**src/rtl/bus_transfer_ctrl.sv**
```systemverilog
// rtl/bus_transfer_ctrl.sv - shared-bus register-transfer initiator sequencing NOE/NWE strobes
module bus_transfer_ctrl #(
    parameter int SRC_COUNT = 2,
    parameter int DST_COUNT = 2,
    parameter int SRC_W     = 1,
    parameter int DST_W     = 1
) (
    input  logic                 i_clk,
    input  logic                 i_reset,
    input  logic                 i_reqValid,
    output logic                 o_reqReady,
    input  logic [SRC_W-1:0]     i_reqSrc,
    input  logic [DST_W-1:0]     i_reqDst,
    input  logic                 i_reqUseImm,
    input  logic [7:0]           i_reqImm,
    output logic [SRC_COUNT-1:0] o_srcNOE,
    output logic [DST_COUNT-1:0] o_dstNWE,
    output logic [7:0]           o_bus,
    output logic                 o_busNOE,
    input  logic                 i_busNOE,
    output logic                 o_busy,
    output logic                 o_done,
    output logic                 o_err
);

    typedef enum logic [2:0] {
        S_IDLE,
        S_DRIVE,
        S_WRITE,
        S_RELEASE,
        S_ABORT
    } state_t;

    state_t             state_q, state_d;
    logic [SRC_W-1:0]   src_q, src_d;
    logic [DST_W-1:0]   dst_q, dst_d;
    logic [7:0]         imm_q, imm_d;
    logic               use_imm_q, use_imm_d;
    logic               idx_bad;

    logic [SRC_COUNT-1:0] src_noe_d;
    logic [DST_COUNT-1:0] dst_nwe_d;
    logic [7:0]           bus_d;
    logic                 bus_noe_d;
    logic                 driving;

    assign idx_bad = (32'(i_reqDst) >= DST_COUNT) ||
                     (!i_reqUseImm && (32'(i_reqSrc) >= SRC_COUNT));

    always_comb begin
        state_d   = state_q;
        src_d     = src_q;
        dst_d     = dst_q;
        imm_d     = imm_q;
        use_imm_d = use_imm_q;
        case (state_q)
            S_IDLE: begin
                if (i_reqValid && o_reqReady) begin
                    src_d     = i_reqSrc;
                    dst_d     = i_reqDst;
                    imm_d     = i_reqImm;
                    use_imm_d = i_reqUseImm;
                    state_d   = idx_bad ? S_ABORT : S_DRIVE;
                end
            end
            S_DRIVE:   state_d = i_busNOE ? S_ABORT : S_WRITE;
            S_WRITE:   state_d = S_RELEASE;
            S_RELEASE: state_d = S_IDLE;
            S_ABORT:   state_d = S_IDLE;
            default:   state_d = S_IDLE;
        endcase
    end

    // Strobes are computed from the upcoming state so they appear registered in that state's cycle.
    always_comb begin
        src_noe_d = '1;
        dst_nwe_d = '1;
        bus_noe_d = 1'b1;
        bus_d     = 8'h00;
        driving   = (state_d == S_DRIVE) || (state_d == S_WRITE);
        if (driving) begin
            if (use_imm_d) begin
                bus_noe_d = 1'b0;
                bus_d     = imm_d;
            end else begin
                src_noe_d = ~(SRC_COUNT'(1) << src_d);
            end
        end
        if (state_d == S_WRITE) begin
            dst_nwe_d = ~(DST_COUNT'(1) << dst_d);
        end
    end

    always_ff @(posedge i_clk) begin
        if (i_reset) begin
            state_q    <= S_IDLE;
            src_q      <= '0;
            dst_q      <= '0;
            imm_q      <= 8'h00;
            use_imm_q  <= 1'b0;
            o_srcNOE   <= '1;
            o_dstNWE   <= '1;
            o_busNOE   <= 1'b1;
            o_bus      <= 8'h00;
            o_busy     <= 1'b0;
            o_done     <= 1'b0;
            o_err      <= 1'b0;
            o_reqReady <= 1'b1;
        end else begin
            state_q    <= state_d;
            src_q      <= src_d;
            dst_q      <= dst_d;
            imm_q      <= imm_d;
            use_imm_q  <= use_imm_d;
            o_srcNOE   <= src_noe_d;
            o_dstNWE   <= dst_nwe_d;
            o_busNOE   <= bus_noe_d;
            o_bus      <= bus_d;
            o_busy     <= (state_d != S_IDLE);
            o_done     <= (state_d == S_RELEASE);
            o_err      <= (state_d == S_ABORT);
            o_reqReady <= (state_d == S_IDLE);
        end
    end

endmodule

```
**config.mk**
```make
export PLATFORM = ihp-sg13g2
export DESIGN_NAME = bus_transfer_ctrl
export DESIGN_NICKNAME = d
export VERILOG_FILES = /design/src/rtl/bus_transfer_ctrl.sv
export SDC_FILE = /design/constraint.sdc
export NUM_CORES = 1
export LEC_CHECK = 0
export BUFFER_PORTS_ARGS = -buffer_cell sg13g2_buf_2
export CAP_MARGIN = 40
export CORE_MARGIN = 22
export CORE_UTILIZATION = 59
export CTS_BUF_LIST = sg13g2_buf_8
export DETAILED_ROUTE_END_ITERATION = 16
export GPL_ROUTABILITY_DRIVEN = 1
export PLACE_DENSITY = 0.91
export SETUP_SLACK_MARGIN = 0.4
export SYNTH_ARGS = -nofsm -noshare
export SYNTH_HDL_FRONTEND = slang
export SYNTH_SLANG_ARGS = --single-unit
```
**constraint.sdc**
```tcl
create_clock -name i_clk -period 1.8 [get_ports i_clk]
set_input_delay 0.27 -clock i_clk [delete_from_list [all_inputs] [get_ports i_clk]]
set_output_delay 0.27 -clock i_clk [all_outputs]
set_load 0.01 [all_outputs]
```
After elaboration in Yosys (flattened, before gate mapping)
Cells that the tools add are included.
{"block": "op_classes", "n_addsub": 0, "magnitude_cmp": 0, "bitwise": 5, "reduce_logical": 9, "shifts": 2, "n_mul": 0, "mux": 12, "n_eq_ne": 6, "n_div": 0}
{"cell": "two-way mux 8 bit", "count": 2}
{"cell": "== test 3 x 2 -> 1 bit (second input constant)", "count": 3}
{"cell": "one-hot mux 3 bit (3 select lines)", "count": 1}
{"cell": "two-way mux 1 bit", "count": 7}
{"cell": "== test 3 x 1 -> 1 bit (second input constant)", "count": 2}
{"cell": "zero test 3 bit", "count": 2}
{"cell": "two-way mux 3 bit", "count": 2}
{"cell": "OR reduction 3 bit", "count": 2}
{"cell": "inverter 2 bit", "count": 2}
{"cell": "OR reduction 2 bit", "count": 2}
{"cell": "<< shifter 1 x 1 -> 2 bit (first input constant)", "count": 2}
{"cell": "== test 3 bit (second input constant)", "count": 1}
{"cell": "inverter 1 bit", "count": 3}
{"cell": "nonzero test 3 bit", "count": 1}
{"cell": "logical AND 1 bit", "count": 1}
{"cell": "logical OR 1 bit", "count": 1}
{"block": "totals", "word_cells": 47, "output_inout_bits": 17, "mem_count": 0, "mem_bits_ro": 0, "latchBits": 0, "regBits": 31, "mem_bits_rw": 0}

Logic depth before layout (Yosys ltp)
Gate-level depths: netlist of run 1.
{"block": "logic_depth", "ltp_word": 7, "mapped_depth": 5, "mapped_depth_nobuf": 3}

Worst setup path after synthesis of run 1
OpenSTA, ideal clock, no wires.
{"block": "synth_path", "path_kind": "input to register", "start": "input i_reset", "end": "register o_bus[0]", "path_buffers": 1, "stages": 4, "setup_slack_ps": 958, "setup_ps": 117, "t_arrival_ps": 725, "cell_sequence": "nor3_2 > and3_1 > buf_8 > a21o_1"}
{"block": "synth_via", "elab_chain_len": 1}
{"element": "from (decl)", "line_no": "9", "rtl": "input logic i_reset,"}
{"element": "OR reduction 3 bit (no source line)"}
{"element": "to (signal assigned)", "line_no": "118", "rtl": "o_bus <= bus_d;"}
{"element": "to (decl)", "line_no": "18", "rtl": "output logic [7:0] o_bus,"}
Every way passes these cells.
A chain may end at the register's enable or synchronous reset.

Worst setup path after layout of run 1
{"block": "layout_path", "start": "register state_q[0]", "end": "register o_bus[4]"}
{"block": "layout_via", "elab_chain_len": 6, "elab_cells_between_ends": 13, "classes_between": "eq/ne (4); mux (4); bitwise (2); reduce/logical (3)"}
{"element": "from (decl)", "line_no": "34", "rtl": "state_t state_q, state_d;"}
{"element": "from (signal assigned)", "line_no": "110", "rtl": "state_q <= state_d;"}
{"element": "== test 3 x 2 -> 1 bit, or another cell as far along", "line_no": "56", "rtl": "case (state_q)"}
{"element": "one-hot mux 3 bit (3 select lines)", "line_no": "56"}
{"element": "== test 3 x 1 -> 1 bit or == test 3 x 2 -> 1 bit (tied branches)", "line_no": "80", "rtl": "driving = (state_d == S_DRIVE) || (state_d == S_WRITE);"}
{"element": "logical OR 1 bit", "line_no": "80"}
{"element": "inverter 1 bit (no source line)"}
{"element": "OR reduction 3 bit (no source line)"}
Parallel ways exist; a longest one is shown, timed or not.

==> results of run 1 <==
[cell usage in the layout, fill, tap and decap left out, drive strengths merged]
cell type	count
a21o	9
a21oi	13
a22oi	2
and2	1
and3	2
buf	52
dfrbpq	30
inv	14
mux2	1
nand2	1
nand2b	1
nand3	1
nand3b	1
nor2	2
nor2b	3
nor3	1
nor4	11
o21ai	10
or2	2
or3	10
tiehi	30
[kinds of logic after synthesis]
kind of cell	Yosys count
AO/OA/AOI/OAI	34
multiplexers	1
flip-flops	30
AND/OR/NAND/NOR	36
other	1
buffers and inverters	21
[sequential cells by signal, indices dropped and copies added, names as in the netlist, 2 cells and up]
signal    count
o_dstNWE      2
state_q       2
imm_q         8
o_srcNOE      2
o_bus         8
[layout make-up]
type / count / area share
sequential: 30 / 0.458
multi-input combinational: 71 / 0.270
timing repair buffer: 43 / 0.115
tie: 30 / 0.0678
clock buffer: 9 / 0.0661
inverter: 12 / 0.0204
clock inverter: 2 / 0.00339
[power by group through the flow]
stage | Sequential, uW | Clock, uW | Combinational, uW
2_1_floorplan | 962 | 0 | 93.1
3_3_place_gp | 960 | 0 | 121
6_report | 956 | 556 | 133
5_1_grt | 959 | 591 | 146
4_1_cts | 956 | 563 | 131
3_5_place_dp | 962 | 0 | 129
[final timing paths]
kind / startpoint / endpoint / slack, ns / cells past startpoint
worst min register to register: dst_q / o_dstNWE[1] / 0.28 / 1
worst min-delay path: i_reqSrc / o_srcNOE[1] / 0.26 / 2
worst max register to register: state_q[0] / o_bus[4] / 0.56 / 5
worst max-delay path: state_q[0] / o_bus[4] / 0.56 / 5
[layer usage]
metal | track usage | routed length [um] | vias up | part of all wire
Metal3 | 0.0776 | 1780 | 14 | 0.38
Metal4 | 0 | 69 | 0 | 0.015
Metal5 | 0 | 0 | - | 0
Metal2 | 0.164 | 2830 | 520 | 0.60
Metal1 | - | - | 571 | -
[metrics by stage]
step	hold WS, ns	util
final	0.259	0.765
after global routing	0.265	0.765
after global placement	0.264	0.712
after detailed placement	0.267	0.712
after CTS	0.256	0.765
after floorplan	0.249	-
[worst max-delay path: cells and delay by family (launching register included)]
kind	cells	cell delay [ns]
buffers and inverters	2	0.33
and+or+nand+nor	2	0.46
DFF	1	0.22
AOI/OAI and AO/OA	1	0.12
==> qor.txt, run 1 <==
Run status - completed
Clock Latency Late Sink - 0.16 ns
Main combinational cell family by area after synthesis - simple AND/OR/NAND/NOR gates
Final setup TNS - 0 ns
First-pass GRT wire length - 7320 um
CP max FO - 8
I/O pin total - 32
DR WL/cell - 23.8 um
Seq/Total Area, Yosys - 0.578
Psw - 284 uW
Final number of hold-violating endpoints - 0
# DRC - 0
Post-synth top cells - dfrbpq_1, a21oi_1, inv_1, o21ai_1, or3_1
Top cell by count, worst path - buf_1
Post-CTS Setup Bufs - 0
Largest net degree at the start of global routing - 9
Min Tclk post-route - 1.24 ns
RSZ-0062 raised after global routing - no
Max cap viols - 0
Via count - 1,105
Combinational Power Share - 0.081
Dpl cell area - 2990 um^2
Total core area - 4190 um^2
CTS Sinks - 30
Remaining Overflow, GRT - 0
Area of the multi-input gates - 865 um^2
Simple-Gate Fraction of Synth Area - 0.198
Layout Nets - 212
Total wire length - 4680 um
Total GRT Usage - 0.0576
XOR/XNOR Fraction of Synth Area - 0
Crit path DAT - 1.29 ns
Yosys warns - 1
Cell area power density - 513 nW/um^2
Fill count - 178
Final setup margin - 0.555 ns
Slew Limit Fails - 0
TritonCTS Buffers - 9
DRT antenna net count - 0
Die ar. - 12,000 um^2
I/O Buffers - 31
Non-Filler Instances - 197
Worst setup SP type - flop
Setup Crit Path Kind - flop to flop
Slowest stage delay, CP - 0.29 ns
Die X - 110 um
Leak - 0.0818 uW
Initial antenna violation count - 0
Final worst-path cycle share - 0.692
Clk_skew - 0.00154 ns
Multiplexer share of the synthesized area - 0.00713
Root Buffer - buf_8
Clk slew on worst S/H paths - 0.02 ns
Netlist Area Pre-Place - 2540 um^2
Fmax - 803 MHz
Gpl congestion - 0.498
Ant diodes - 0
Top-count cell post-synth - dfrbpq_1
Complex-gate fraction of the synthesized area - 0.135
Mean Syn Cell Area - 20.7 um^2
Post-DP HPWL - 3450 um
Worst Tran Pin Value - 0.280 ns
Post-CTS sizing - 0
Die H - 110 um
Register Area - 1470 um^2
Clock network power share - 0.338
CP Cell Sequence - nand3b_1, buf_1, buf_1, nor4_2, a21o_1
CTS Hold Buffers Added - 0
Max Root-Sink Buffers - 2
Top cell type's share of synthesized area - 0.578
DRT iter0 DRCs - 85
Dpl ws - 0.511 ns
Drt via density - 5.61
Max-fanout violation count - 0
Overall power - 1650 uW
DRT Pass-1 Iters - 4
Yosys cell types - 26
Initial Util - 0.606
WP data required - 1.84 ns
Worst vdd ir - 0.00404 V
Mapped Cells - 123
CP max-delay cell - nand3b_1
Most used DFF post-synth - dfrbpq_1
Top post-synthesis cells by area - dfrbpq_1, nor4_2, or3_1
Reg power frac - 0.581
Setup violations, final - 0
Net Sw Frac - 0.172
Post-Place Cells - 186
Relative slew margins - 0.888
# rows - 17
H-tree lvl count - 3
Post-synth top area cell - dfrbpq_1
Pint - 1360 uW
Post-route cell area - 3210 um^2
Tap cells - 0
FF+latch count, synth - 30
Worst hold path type - input pin to flop
Share of cells above drive strength 1 - 0.264
Area growth from synthesis to layout - 26.2%
CP Capture Type - flop
Number of global-route vias before repair - 1,095
CTS tree - built
(Power assumes the default switching activity.)
==> inputs of run 2 (changes only) <==
CORE_UTILIZATION = 55   (was 59)
PLACE_DENSITY = 0.86   (was 0.91)
clock period = 1.2 ns   (was 1.8 ns; I/O delays follow)
==> run 2 against run 1 <==
Net effect:
- largest cell class unchanged
- non-clock buffer count rose by 15
- cell count is 10% higher
- register-to-register slack lost 0.28 ns
- sequential cell count is the same
- power rose by 60%
- highest routed layer unchanged
- die area rose by 4.3%
- first-iteration DRC count is 94% higher
==> qor.txt, run 2 (synthesis results as in run 1) <==
DR WL/cell - 27.5 um
Slowest stage delay, CP - 0.19 ns
Pint - 2130 uW
Run status - completed
Drt via density - 5.81
Total core area - 4350 um^2
Post-Place Cells - 188
DRT antenna net count - 0
Final worst-path cycle share - 0.771
Reg power frac - 0.547
Die ar. - 12,500 um^2
CTS Sinks - 30
DRT Pass-1 Iters - 4
CP max FO - 5
WL Metal2 - 3310 um
Relative slew margins - 0.901
Final number of hold-violating endpoints - 0
Commonest non-fill, non-tap cells in the layout - buf_2, tiehi, dfrbpq_1
Final setup TNS - 0 ns
Net Sw Frac - 0.189
Max cap viols - 0
CP Capture Type - flop
Psw - 495 uW
Area growth from synthesis to layout - 40.1%
Hold_ws - 0.174 ns
TritonCTS Buffers - 9
Leak - 0.0801 uW
Fmax - 1080 MHz
Clock network power share - 0.336
Reg2Reg Depth - 6
Worst setup SP type - flop
Layout Nets - 227
# rows - 17
Worst vdd ir - 0.00391 V
Clk slew on worst S/H paths - 0.03 ns
# DRC - 0
I/O pin total - 32
Cell area power density - 737 nW/um^2
CTS Hold Buffers Added - 0
RSZ-0062 raised after global routing - yes
Clk_skew - 0.00410 ns
CTS tree - built
Gpl congestion - 0.492
DR WL Metal3 - 2340 um
Initial antenna violation count - 0
Remaining Overflow, GRT - 0
Initial Util - 0.585
Crit path DAT - 0.96 ns
Share of cells above drive strength 1 - 0.364
Die X - 112 um
Combinational Power Share - 0.117
Post-DP HPWL - 3450 um
Min Tclk post-route - 0.925 ns
Ant diodes - 0
Max-fanout violation count - 0
Metal4 wire length - 304 um
Worst Tran Pin Value - 0.249 ns
Dpl ws - 0.166 ns
Regs by FF count - imm_q x8, o_bus x8
Slew Limit Fails - 0
Tap cells - 0
Number of global-route vias before repair - 1,245
Setup Crit Path Kind - flop to flop
Largest net degree at the start of global routing - 9
Hold path depth - 2
H-tree lvl count - 3
WP data required - 1.23 ns
Total GRT Usage - 0.0645
Non-Filler Instances - 217
I/O Buffers - 31
Clock Latency Late Sink - 0.16 ns
DRT iter0 DRCs - 165
Setup violations, final - 0
Via count - 1,260
Max Root-Sink Buffers - 2
Worst hold path type - input pin to flop
Die H - 112 um
Most common cell after layout, fill and taps aside - buf_2
Final setup margin - 0.275 ns
CP Cell Sequence - nand3b_1, buf_4, buf_8, buf_16, or3_1, a21oi_2
CP max-delay cell - dfrbpq_2
Total wire length - 5960 um
Root Buffer - buf_8
First-pass GRT wire length - 8620 um
-- run 2: cell types whose count changed in the layout (fill, tap and decap cells not counted), sizes merged --
cell  change
inv       +5
buf      +15
-- run 2: per-layer routing --
metal	vias to the layer above	part of all wire	track usage
Metal1	609	-	-
Metal2	598	0.56	0.184
Metal3	53	0.39	0.0868
Metal4	0	0.051	0
Metal5	-	0	0
-- run 2: area by class of cell --
cell class,count,area (um^2)
sequential,30,1480
multi-input combinational,71,900
fill,157,786
timing repair buffer,58,653
tie,30,218
clock buffer,9,212
inverter,12,65.3
clock inverter,7,38.1
-- run 2: worst paths after layout --
check / startpoint / end / slack (ns)
worst max-delay path: state_q[0] / dst_q / 0.27
worst min-delay path: i_reqSrc / o_srcNOE[1] / 0.17
worst max register to register: state_q[0] / dst_q / 0.27
worst min register to register: dst_q / o_dstNWE[1] / 0.28
-- run 2: power by group through the flow --
stage / clock network [uW] / logic, uW / registers [uW]
after detailed placement: 0 / 196 / 1440
final: 883 / 307 / 1440
after CTS: 881 / 267 / 1430
after floorplan: 0 / 140 / 1440
after global routing: 934 / 328 / 1440
after global placement: 0 / 187 / 1440
-- run 2: timing repair --
| item | in CTS | in global routing |
|---|---|---|
| pin swaps | 12 | 8 |
| setup endpoints to repair | 24 | 25 |
| resized for setup | 32 | 5 |
| setup buffers | 8 | 5 |
-- run 2: metrics by stage --
step / utilization / cell area, um^2 / total power (uW)
global route: 0.819 / 3560 / 2700
global placement: 0.690 / 3000 / 1630
CTS: 0.802 / 3490 / 2580
detailed placement: 0.690 / 3000 / 1640
finish: 0.819 / 3560 / 2630
floorplan: - / 2760 / 1580
-- run 2: worst max-delay path: cells and delay by family (launching register included) --
family                 cells  cell delay (ns)
AO/OA/AOI/OAI              1             0.07
buffers and inverters      3             0.26
flip-flops                 1             0.19
AND/OR/NAND/NOR            2             0.26
